`src/rtl/pkt_pkg.sv`:
```
// Shared types and width helpers for the packet slot allocator.
package pkt_pkg;

    typedef enum logic {
        RUN   = 1'b0,
        FLUSH = 1'b1
    } state_t;

    // Bits needed to index n items, never less than one.
    function automatic int idx_w(input int n);
        return (n <= 2) ? 1 : $clog2(n);
    endfunction

    // Bits needed to hold a count from 0 to n inclusive.
    function automatic int cnt_w(input int n);
        return idx_w(n) + 1;
    endfunction

endpackage

```
`src/rtl/pkt_row_ffs.sv`:
```
// Lowest-free-slot finder for one row of the occupancy bitmap (0 = free).
module pkt_row_ffs
    import pkt_pkg::*;
#(
    parameter int ROW_SLOTS = 8
)
(
    input  logic [ROW_SLOTS-1:0]          occ,
    output logic                          found,
    output logic [idx_w(ROW_SLOTS)-1:0]   slot
);

    localparam int SLOT_W = idx_w(ROW_SLOTS);

    // Scan downward so the last hit written is the lowest free index.
    always_comb begin
        found = 1'b0;
        slot  = '0;
        for (int i = ROW_SLOTS - 1; i >= 0; i--) begin
            if (!occ[i]) begin
                found = 1'b1;
                slot  = SLOT_W'(i);
            end
        end
    end

endmodule

```
`src/rtl/pkt_slot_alloc.sv`:
```
// Packet slot allocator: bitmap of NUM_ROWS x ROW_SLOTS slots, keyed home row,
// row-per-cycle flush. Define PKT_SLOT_ALLOC_SPILL_EN to spill into later rows.
module pkt_slot_alloc
    import pkt_pkg::*;
#(
    parameter int NUM_ROWS  = 8,
    parameter int ROW_SLOTS = 8,
    parameter int KEY_W     = 16
)
(
    input  logic                                  clk,
    input  logic                                  rst,
    input  logic                                  alloc_valid,
    input  logic [KEY_W-1:0]                      alloc_key,
    output logic                                  alloc_ready,
    output logic                                  rsp_valid,
    output logic                                  rsp_ok,
    output logic [idx_w(NUM_ROWS*ROW_SLOTS)-1:0]  rsp_idx,
    input  logic                                  free_valid,
    input  logic [idx_w(NUM_ROWS*ROW_SLOTS)-1:0]  free_idx,
    input  logic                                  flush,
    output logic [idx_w(NUM_ROWS*ROW_SLOTS):0]    used_cnt
);

    localparam int TOTAL  = NUM_ROWS * ROW_SLOTS;
    localparam int IDX_W  = idx_w(TOTAL);
    localparam int CNT_W  = cnt_w(TOTAL);
    localparam int ROW_W  = idx_w(NUM_ROWS);
    localparam int SLOT_W = idx_w(ROW_SLOTS);

    state_t                 state_reg, state_next;
    logic [ROW_W-1:0]       flush_row_reg, flush_row_next;
    logic [ROW_SLOTS-1:0]   occ_reg  [NUM_ROWS];
    logic [ROW_SLOTS-1:0]   occ_next [NUM_ROWS];
    logic [CNT_W-1:0]       used_cnt_reg, used_cnt_next;
    logic                   alloc_ready_reg;
    logic                   rsp_valid_reg, rsp_ok_reg;
    logic [IDX_W-1:0]       rsp_idx_reg;

    logic                   row_found [NUM_ROWS];
    logic [SLOT_W-1:0]      row_slot  [NUM_ROWS];

    generate
        for (genvar gi = 0; gi < NUM_ROWS; gi++) begin : g_row
            pkt_row_ffs #(.ROW_SLOTS(ROW_SLOTS)) u_ffs (
                .occ   (occ_reg[gi]),
                .found (row_found[gi]),
                .slot  (row_slot[gi])
            );
        end
    endgenerate

    logic [ROW_W-1:0]   home_row, hit_row, cand_row;
    logic [SLOT_W-1:0]  hit_slot;
    logic               hit;
    logic [IDX_W-1:0]   hit_idx;

    assign home_row = alloc_key[ROW_W-1:0];

    always_comb begin
        hit      = 1'b0;
        hit_row  = home_row;
        hit_slot = '0;
        cand_row = home_row;
`ifdef PKT_SLOT_ALLOC_SPILL_EN
        // Walk from the farthest row back to home so the nearest hit wins.
        for (int k = NUM_ROWS - 1; k >= 0; k--) begin
            cand_row = ROW_W'(int'(home_row) + k);
            if (row_found[cand_row]) begin
                hit      = 1'b1;
                hit_row  = cand_row;
                hit_slot = row_slot[cand_row];
            end
        end
`else
        hit      = row_found[home_row];
        hit_slot = row_slot[home_row];
`endif
    end

    assign hit_idx = IDX_W'(int'(hit_row) * ROW_SLOTS + int'(hit_slot));

    logic [ROW_W-1:0]   free_row;
    logic [SLOT_W-1:0]  free_slot;
    logic               free_in_range, free_eff, accept, alloc_do;

    assign free_row      = ROW_W'(int'(free_idx) / ROW_SLOTS);
    assign free_slot     = SLOT_W'(int'(free_idx) % ROW_SLOTS);
    assign free_in_range = int'(free_idx) < TOTAL;
    assign free_eff      = (state_reg == RUN) && free_valid && free_in_range
                           && occ_reg[free_row][free_slot];
    assign accept        = alloc_valid && alloc_ready_reg;
    assign alloc_do      = accept && hit;

    always_comb begin
        state_next     = state_reg;
        flush_row_next = flush_row_reg;
        occ_next       = occ_reg;
        used_cnt_next  = used_cnt_reg;
        if (state_reg == RUN) begin
            // Search above used the pre-free bitmap, so these never collide.
            if (free_eff)
                occ_next[free_row][free_slot] = 1'b0;
            if (alloc_do)
                occ_next[hit_row][hit_slot] = 1'b1;
            used_cnt_next = used_cnt_reg + {{(CNT_W-1){1'b0}}, alloc_do}
                                         - {{(CNT_W-1){1'b0}}, free_eff};
            if (flush) begin
                state_next     = FLUSH;
                flush_row_next = '0;
            end
        end else begin
            occ_next[flush_row_reg] = '0;
            if (flush_row_reg == ROW_W'(NUM_ROWS - 1)) begin
                state_next    = RUN;
                used_cnt_next = '0;
            end else begin
                flush_row_next = flush_row_reg + 1'b1;
            end
        end
    end

    always_ff @(posedge clk or posedge rst) begin
        if (rst) begin
            state_reg       <= RUN;
            flush_row_reg   <= '0;
            for (int r = 0; r < NUM_ROWS; r++)
                occ_reg[r] <= '0;
            used_cnt_reg    <= '0;
            alloc_ready_reg <= 1'b0;
            rsp_valid_reg   <= 1'b0;
            rsp_ok_reg      <= 1'b0;
            rsp_idx_reg     <= '0;
        end else begin
            state_reg       <= state_next;
            flush_row_reg   <= flush_row_next;
            occ_reg         <= occ_next;
            used_cnt_reg    <= used_cnt_next;
            alloc_ready_reg <= (state_next == RUN);
            rsp_valid_reg   <= accept;
            rsp_ok_reg      <= alloc_do;
            rsp_idx_reg     <= alloc_do ? hit_idx : '0;
        end
    end

    assign alloc_ready = alloc_ready_reg;
    assign rsp_valid   = rsp_valid_reg;
    assign rsp_ok      = rsp_ok_reg;
    assign rsp_idx     = rsp_idx_reg;
    assign used_cnt    = used_cnt_reg;

endmodule

```
`config.mk`:
```
export PLATFORM = asap7
export DESIGN_NAME = pkt_slot_alloc
export DESIGN_NICKNAME = d
export VERILOG_FILES = /design/src/rtl/pkt_pkg.sv /design/src/rtl/pkt_row_ffs.sv /design/src/rtl/pkt_slot_alloc.sv
export SDC_FILE = /design/constraint.sdc
export NUM_CORES = 1
export LEC_CHECK = 0
export ABC_AREA = 1
export BUFFER_PORTS_ARGS = -buffer_cell BUFx2_ASAP7_75t_R
export CAP_MARGIN = 20
export CORE_ASPECT_RATIO = 1.25
export CORE_MARGIN = 1
export CORE_UTILIZATION = 30
export CORNER = WC
export CTS_CLUSTER_SIZE = 14
export DETAILED_ROUTE_END_ITERATION = 7
export GPL_TIMING_DRIVEN = 0
export MAX_ROUTING_LAYER = M5
export PLACE_DENSITY_LB_ADDON = 0.3
export SLEW_MARGIN = 20
export SYNTH_ARGS = -nofsm -noshare
export SYNTH_HDL_FRONTEND = slang
export SYNTH_SLANG_ARGS = --single-unit
```
`constraint.sdc`:
```
# times in ps, capacitances in fF
create_clock -name clk -period 1305 [get_ports clk]
set_clock_uncertainty 5 [all_clocks]
set_input_delay 130.5 -clock clk [delete_from_list [all_inputs] [get_ports clk]]
set_output_delay 130.5 -clock clk [all_outputs]
set_load 5 [all_outputs]
```
==> results.md, run 1 <==
- Max reg flops: 64
- TNS Setup: 0 ps
- Hold_ws: 55.11 ps
- Pwr Total: 0.3665 mW
- Worst setup EP type: register
- Most used DFF post-synth: DFFASRHQNx1
- RSZ-0062 raised after global routing: false
- Num CTS Buffers: 9
- Status: completed
- Pre-CTS setup slack: 417.4 ps
- PwrDens: 2717 mW/mm^2
- Slew headroom: 32.99%
- Initial Utilization: 30.52%
- PostCTS Resize Cnt: 0
- Die Y: 24.43 um
- Global Route Usage Sum: 12.03%
- Final period utilization: 62.42%
- Buffers on Ports: 27
- Lkg Pwr: 1439 nW
- Worst-margin pin slew: 214.4 ps
- Via density: 7.225
- Layout Utilization: 34.08%
- Avg Inst Size Synth: 0.1164 sq um
- GP Congestion: 0.7186
- Vias: 9616
- Fin crit period: 814.6 ps
- Top routing layer in use: M5
- #FFs+latches synth: 84
- Latest clock arrival within the worst-skew pair: 83 ps
- Drt initial violations: 109
- Die ar.: 487.4 sq um
- Share of layout cells above drive strength 1: 22.28%
- Setup slack after layout: 490.4 ps
- Distinct cells, synth: 35
- Antenna-violating nets left: 0
- Synth-to-Final Area Change: 11.65%
- Biggest area consumer among synthesized cells: DFFASRHQNx1
- Die Width: 19.95 um
- CORE AREA: 395.7 sq um
- H-tree Lvls: 3
- IO Count: 43
- First-pass GRT wire length: 5278 um
- Asr flop ratio synth: 100.0%
- Yosys synthesis warning count: 1
- CTS tree: built
- Gr ovfl total: 0
- M3 Wirelength: 2040 um
- Vias in the first global route: 8453
- Post-Syn Area: 120.8 sq um
- Sequential area share after synthesis: 26.36%
- DRT Pass-1 Iters: 4
- Nets: 1190
- Ranking of synthesized cells by area: DFFASRHQNx1, AOI21x1, NOR2x1
- CTS Sinks: 84
- Fill count: 2027
- Fmax: 1228 MHz
- Tightest Hold Check Type: in2async
- Final setup vio count: 0
- DPL Wire Length: 2784 um
- Antenna fix cells: 0
- Clock Tree Buf Depth: 2
- CTS root buffer: BUFx8
- CP startpoint kind: register
- Req. time, crit path: 1377 ps
- Routed WL per cell: 2.760 um
- Post-CTS Setup Inserts: 0
- Final slew viol count: 0
- Max-cap violations: 0
- DRC: 0
- Post-Route WL: 3674 um
- Area fraction of the dominant cell type after synthesis: 26.36%
- Mapped Cells: 1038
- Clock Pin Slew Worst Setup and Hold Paths: 26 ps
- Hold Vio Cnt, Final: 0
- Maximum VDD drop: 898.9 uV
- Hold_buf cts: 0
- Pin count of the biggest net entering global routing: 31
- M4 WL: 211 um
- CP Class: reg2reg
- Worst EP arrival: 886 ps
- Worst Path Max Fanout: 10
- Wl on M2: 1339 um
- Number of core rows: 82
==> path summary, 6_finish.rpt <==
kind,from,to,slack [ps],cells past startpoint
min reg2reg,occ_reg[44],occ_reg[44],90,1
min,rst,rsp_ok,55,2
max,occ_reg[12],used_cnt[4],490,18
max reg2reg,occ_reg[12],used_cnt[4],490,18
min in group clk,alloc_valid,rsp_valid,71,2
max in group asynchronous,rst,occ_reg[17],1123,4
==> layout make-up <==
class,count,area [sq um],area share (%)
repair buffers,30,2.931,2.173
flip-flops and latches,84,31.84,23.61
plain buffers,58,5.453,4.043
inverters,146,6.663,4.941
tie cells,84,3.674,2.724
clock inverters,5,0.7290,0.5405
well taps,164,4.782,3.546
multi-input cells,749,76.84,56.97
clock buffers,11,1.954,1.449
==> stage by stage <==
step / instance area, sq um / cells
2_1_floorplan: 124.4 / 1121
3_3_place_gp: 131.2 / 1312
3_5_place_dp: 132.2 / 1315
4_1_cts: 134.9 / 1331
5_1_grt: 134.9 / 1331
6_report: 134.9 / 1331
==> cell families (layout without fill, tap and decap cells) <==
group / after synthesis / in the layout / synth area share (%)
AND/OR/NAND/NOR: 402 / 402 / 31.41
AO/OA/AOI/OAI: 339 / 339 / 31.10
buffers and inverters: 204 / 250 / 9.994
flip-flops: 84 / 84 / 26.36
XOR/XNOR: 7 / 7 / 0.9294
adder cells (fa/ha/maj): 1 / 1 / 0.1690
other: 1 / 84 / 0.03621
==> cell usage after synthesis (all sizes together) (2+ instances only) <==
library cell    n
INV           146
NOR2          123
NAND2         112
AOI21         108
DFFASRHQN      84
AO21           80
AND2           77
OAI21          61
BUF            58
OA21           46
AND3           32
OR3            31
OAI22          21
AOI22          14
NAND3          13
AO32            8
NOR3            7
XOR2            5
OR4             4
OR2             3
XNOR2           2
==> report_power, final <==
part / switching (mW) / leakage [nW] / internal (mW)
logic: 0.130 / 1210 / 0.0862
clock network: 0.0251 / 46.0 / 0.0249
registers: 0.0269 / 178 / 0.0724
total: 0.182 / 1440 / 0.184
==> cells in the final DEF (no fill, tap or decap), types with 4 or more instances in the layout <==
cell and count:
AND2x2 71, AND2x4 6, AND3x1 30, AO21x1 80, AO32x1 8, AOI21x1 108
AOI22x1 14, BUFx2 61, BUFx3 14, BUFx6f 5, BUFx8 10, DFFASRHQNx1 84
INVx1 140, NAND2x1 109, NAND3x1 13, NOR2x1 111, NOR2x2 12, NOR3x1 7
OA21x2 46, OAI21x1 61, OAI22x1 21, OR3x1 31, OR4x1 4, TIEHIx1 84
XOR2x2 5
==> worst max-delay path, stage by stage, from the launching register on <==
cell	delay [ps]
DFFASRHQNx1	121
INVx1	52
NOR2x1	36
INVx1	22
NAND2x1	17
NAND2x1	23
OAI21x1	17
NAND2x1	29
NOR2x1	27
AOI21x1	35
BUFx3	53
BUFx2	67
NAND2x1	33
FAx1	54
INVx1	42
AO32x1	61
OR2x2	38
AO32x1	43
BUFx2	30
==> per-layer routing <==
metal	up-vias	global-route usage, %
M7	-	-
M6	0	-
M5	0	2.132
M4	43	1.230
M3	431	21.38
M2	5586	19.48
M1	3556	-
No activity file was read; power rests on OpenSTA's default activity.
==> run 2: changes to the inputs <==
- clock period: 1305 -> 682 ps (I/O delays scaled with it)
==> results.md, run 2 (synthesis results as in run 1) <==
- M4 WL: 246 um
- Buffers on Ports: 27
- Final slew viol count: 0
- Commonest non-fill, non-tap cell in the layout: INVx1
- Crit-path max cell delay: 114 ps
- Worst Path Max Fanout: 3
- Maximum VDD drop: 1908 uV
- Wl on M2: 1341 um
- Max reg flops: 64
- Fin crit period: 689.1 ps
- CORE AREA: 395.7 sq um
- DRC: 0
- Latest clock arrival within the worst-skew pair: 84 ps
- H-tree Lvls: 3
- Routed WL per cell: 2.736 um
- Lkg Pwr: 1527 nW
- Fill count: 2036
- Status: finished with violations
- Vias: 9765
- Worst setup EP type: register
- Cell mode on critical path: NAND2x1
- Share of layout cells above drive strength 1: 25.91%
- CP max-delay cell: DFFASRHQNx1
- Number of core rows: 82
- Vias in the first global route: 8649
- Pwr Total: 0.7172 mW
- Global Route Usage Sum: 12.33%
- Die ar.: 487.4 sq um
- Slew headroom: 28.85%
- First-pass GRT wire length: 5399 um
- M3 Wirelength: 2083 um
- Max-cap violations: 0
- CP Class: reg2reg
- Layout Utilization: 35.03%
- CTS Sinks: 84
- CTS tree: built
- Antenna-violating nets left: 0
- Tightest Hold Check Type: in2reg
- Via density: 7.097
- CP Cell Sequence: INVx2 > NOR2x2 > NOR2x1 > NAND2x1 > NAND2x1 > OAI21x1 > NAND2x1 > NOR2x1 > AOI21x1 > XOR2x2 > NAND2x1 > INVx2 > FAx1 > INVx1 > AO32x1 > XOR2x2 > AO22x2
- CP startpoint kind: register
- Final period utilization: 101.0%
- GP Congestion: 0.7176
- Die Y: 24.43 um
- Gr ovfl total: 0
- Synth-to-Final Area Change: 14.76%
- Die Width: 19.95 um
- Drt initial violations: 174
- Initial Utilization: 30.52%
- Failing checks: setup timing
- Worst-margin pin slew: 227.7 ps
- Hold_ws: 6.938 ps
- Post-Route WL: 3765 um
- Buffers & Inverters on Critical Path: 3
- PwrDens: 5174 mW/mm^2
- Worst path top cell family by delay: simple AND/OR/NAND/NOR gates
- Antenna fix cells: 0
- Most frequent cells in the layout: INVx1, NOR2x1, NAND2x1, AOI21x1, BUFx2
- Final setup vio count: 1
- Clock Tree Buf Depth: 2
- CTS root buffer: BUFx8
- Fmax: 1451 MHz
- Num CTS Buffers: 9
- Nets: 1235
- DPL Wire Length: 2792 um
- Setup slack after layout: -7.144 ps
- RSZ-0062 raised after global routing: true
- Worst EP arrival: 737 ps
- Clock Pin Slew Worst Setup and Hold Paths: 30 ps
- IO Count: 43
- Req. time, crit path: 730 ps
- DRT Pass-1 Iters: 4
- Pin count of the biggest net entering global routing: 30
- Hold Vio Cnt, Final: 0
run 2: cell count changes in the layout (fill, tap and decap cells not counted), moves of 5 or more:
cell / change
BUFx6f: +7
BUFx3: +5
BUFx2: +34
INVx2: +7
INVx1: -7
run 2: power by group:
| group | internal (mW) | leakage, nW | switching [mW] | total, mW |
|---|---|---|---|---|
| Combinational | 0.181 | 1310 | 0.261 | 0.444 |
| Sequential | 0.139 | 178 | 0.0449 | 0.184 |
| Clock | 0.0406 | 40.4 | 0.0493 | 0.0899 |
run 2: routing by layer:
layer  GRT usage (%)  part of all wire, %  vias to the layer above
M1                 -                    -                     3646
M7                 -                    0                        -
M4             1.662                  6.5                       60
M6                 -                    0                        0
M2             19.82                   36                     5559
M5             2.366                  2.5                        0
M3             21.63                   55                      500
run 2: worst register-to-register path: stages, from the launching register on:
cell,delay [ps]
DFFASRHQNx1,114
INVx2,39
NOR2x2,25
NOR2x1,20
NAND2x1,18
NAND2x1,20
OAI21x1,17
NAND2x1,27
NOR2x1,25
AOI21x1,38
XOR2x2,53
NAND2x1,25
INVx2,20
FAx1,45
INVx1,38
AO32x1,51
XOR2x2,50
AO22x2,30
run 2: path summary, 6_finish.rpt:
path	slack, ps	cells after the start	end	from
max	-7	17	used_cnt[6]	occ_reg[10]
min	7	2	rsp_valid	alloc_valid
max reg2reg	-7	17	used_cnt[6]	occ_reg[10]
min reg2reg	95	1	occ_reg[34]	occ_reg[34]
max in group asynchronous	524	5	occ_reg[17]	rst
min in group asynchronous	21	3	occ_reg[12]	rst
run 2: per-stage QoR:
stage,cell area (sq um),setup WS [ps],setup TNS [ps],cells
finish,138.6,-7.144,-7.144,1376
detailed placement,132.2,-135.5,-357.3,1315
floorplan,124.5,2.800,0,1121
CTS,136.8,-7.724,-7.724,1354
global placement,131.2,-129.8,-334.3,1312
global route,138.6,-24.30,-49.63,1376
run 2: timing repair:
| action | CTS | global route |
|---|---|---|
| endpoints found under the setup margin | 4 | 8 |
| setup buffers | 24 | 21 |
| gates cloned | 0 | 1 |
| resized for setup | 11 | 4 |
| hold endpoints to repair | 14 | 0 |
| pin swaps | 14 | 5 |
| hold buffers | 1 | 0 |
run 2: area by class of cell:
type | count | area, sq um | area share (%)
flip-flops and latches | 84 | 31.84 | 22.97
clock inverters | 6 | 0.8019 | 0.5785
clock buffers | 10 | 1.648 | 1.188
repair buffers | 77 | 6.823 | 4.922
well taps | 164 | 4.782 | 3.450
tie cells | 84 | 3.674 | 2.650
plain buffers | 56 | 5.365 | 3.870
multi-input cells | 749 | 76.91 | 55.48
inverters | 146 | 6.780 | 4.891
==> run 3: changes to the inputs <==
- RECOVER_POWER: unset -> 50
- SETUP_SLACK_MARGIN: unset -> 2.0
==> results.md, run 3 (synthesis results as in run 1) <==
- Status: finished with violations
- Failing checks: setup timing
- M3 GRT Util: 21.63%
- Maximum VDD drop: 1904 uV
- Gr ovfl total: 0
- M2 usage: 19.82%
- CTS root buffer: BUFx8
- Drt initial violations: 209
- Vias in the first global route: 8649
- Max reg flops: 64
- Layout Utilization: 34.85%
- Die ar.: 487.4 sq um
- DPL Wire Length: 2792 um
- Worst-margin pin slew: 225.2 ps
- Hold Vio Cnt, Final: 0
- CP Class: reg2reg
- Most frequent cells in the layout: INVx1, NOR2x1, NAND2x1, AOI21x1, BUFx2
- Final setup vio count: 1
- GP Congestion: 0.7176
- Antenna fix cells: 0
- Commonest non-fill, non-tap cell in the layout: INVx1
- Pre-CTS setup slack: -135.5 ps
- Routed WL per cell: 2.738 um
- Nets: 1235
- H-tree Lvls: 3
- M4 WL: 254 um
- Worst EP arrival: 735 ps
- WP depth: 16
- Clock Pin Slew Worst Setup and Hold Paths: 31 ps
- Req. time, crit path: 729 ps
- RSZ-0062 raised after global routing: true
- Pin count of the biggest net entering global routing: 30
- Initial Utilization: 30.52%
- Pwr Total: 0.7156 mW
- Antenna-violating nets left: 0
- Vias: 9848
- Slew headroom: 29.62%
- CP Cell Sequence: BUFx3 > NOR2x1 > OAI21x1 > AOI21x1 > OAI21x1 > NAND2x1 > NOR2x1 > AOI21x1 > XOR2x2 > NAND2x1 > INVx2 > FAx1 > INVx1 > AO32x1 > XOR2x2 > AO22x2
- Fmax: 1453 MHz
- M3 Wirelength: 2082 um
- Number of core rows: 82
- CP max-delay cell: DFFASRHQNx1
- Crit-path max cell delay: 119 ps
- Fin crit period: 688.0 ps
- Final period utilization: 100.9%
- TNS Setup: -6.014 ps
- Max-cap violations: 0
- CP startpoint kind: register
- Worst Path Max Fanout: 3
- Worst setup EP type: register
- Via density: 7.157
- Die Width: 19.95 um
- Top Usage Layer GRT: M3
- Buffers on Ports: 27
- Share of layout cells above drive strength 1: 25.83%
- Worst path top cell family by delay: compound AO/OA/AOI/OAI gates
- CTS tree: built
- Clock Tree Buf Depth: 2
- Buffers & Inverters on Critical Path: 3
- First-pass GRT wire length: 5399 um
- Latest clock arrival within the worst-skew pair: 84 ps
- Post-Route WL: 3767 um
- CTS Sinks: 84
- Die Y: 24.43 um
- Final slew viol count: 0
- GR Util M4: 1.662%
- Worst Reg-to-Reg Cells: 16
- DRC: 0
- Global Route Usage Sum: 12.33%
- CORE AREA: 395.7 sq um
- Wl on M2: 1335 um
- Tightest Hold Check Type: in2reg
- Hold Crit Depth: 2
- Lkg Pwr: 1510 nW
- IO Count: 43
- PwrDens: 5188 mW/mm^2
- DRT Pass-1 Iters: 4
- Synth-to-Final Area Change: 14.18%
- Num CTS Buffers: 9
- Setup slack after layout: -6.014 ps
run 3: changes by cell type in the layout (fill, tap and decap cells not counted):
cell / previous run / this run
BUFx16f: 2 / 0
INVx1: 133 / 134
BUFx4f: 2 / 3
BUFx12f: 4 / 3
INVx4: 2 / 1
BUFx2: 95 / 98
BUFx3: 19 / 18
run 3: report_power, final:
part | internal [mW] | switching (mW)
logic | 0.180 | 0.261
registers | 0.139 | 0.0449
clock network | 0.0406 | 0.0491
run 3: layout make-up:
| type | instances | area, sq um |
|---|---|---|
| Multi-Input combinational cell | 749 | 76.91 |
| Tap cell | 164 | 4.782 |
| Clock buffer | 10 | 1.648 |
| Buffer | 56 | 5.395 |
| Sequential cell | 84 | 31.84 |
| Tie cell | 84 | 3.674 |
| Inverter | 146 | 6.736 |
| Clock inverter | 6 | 0.8019 |
| Timing Repair Buffer | 77 | 6.138 |
| Fill cell | 2043 | 257.8 |
run 3: through the flow:
| stage | std cells | instance area, sq um | hold WS, ps |
|---|---|---|---|
| 6_report | 1376 | 137.9 | 6.883 |
| 5_1_grt | 1376 | 137.9 | 2.295 |
| 4_1_cts | 1354 | 136.8 | 4.224 |
| 3_5_place_dp | 1315 | 132.2 | 88.29 |
| 3_3_place_gp | 1312 | 131.2 | 88.15 |
| 2_1_floorplan | 1121 | 124.5 | 71.95 |
run 3: timing repair:
action | CTS | global route
endpoints found under the setup margin | 4 | 10
pin swaps | 14 | 5
cloned | 0 | 1
setup buffers | 24 | 21
hold endpoints to repair | 14 | 0
resized for setup | 11 | 5
hold buffers | 1 | 0
run 3: final timing paths:
check                            start  slack (ps)          end
max                        occ_reg[24]          -6  used_cnt[6]
min                        alloc_valid           7    rsp_valid
max reg2reg                occ_reg[24]          -6  used_cnt[6]
min reg2reg                occ_reg[34]          97  occ_reg[34]
max in group asynchronous          rst         314  occ_reg[17]
min in group asynchronous          rst          60  occ_reg[57]
run 3: worst register-to-register path, stage by stage (launching register included):
cell         delay, ps
DFFASRHQNx1        119
BUFx3               45
NOR2x1              24
OAI21x1             24
AOI21x1             24
OAI21x1             19
NAND2x1             29
NOR2x1              22
AOI21x1             36
XOR2x2              53
NAND2x1             25
INVx2               20
FAx1                45
INVx1               38
AO32x1              51
XOR2x2              50
AO22x2              30
run 3: routing by layer:
| layer | up-vias | part of all wire, % |
|---|---|---|
| M1 | 3646 | - |
| M2 | 5627 | 35 |
| M3 | 519 | 55 |
| M4 | 56 | 6.7 |
| M5 | 0 | 2.5 |
| M6 | 0 | 0 |
| M7 | - | 0 |
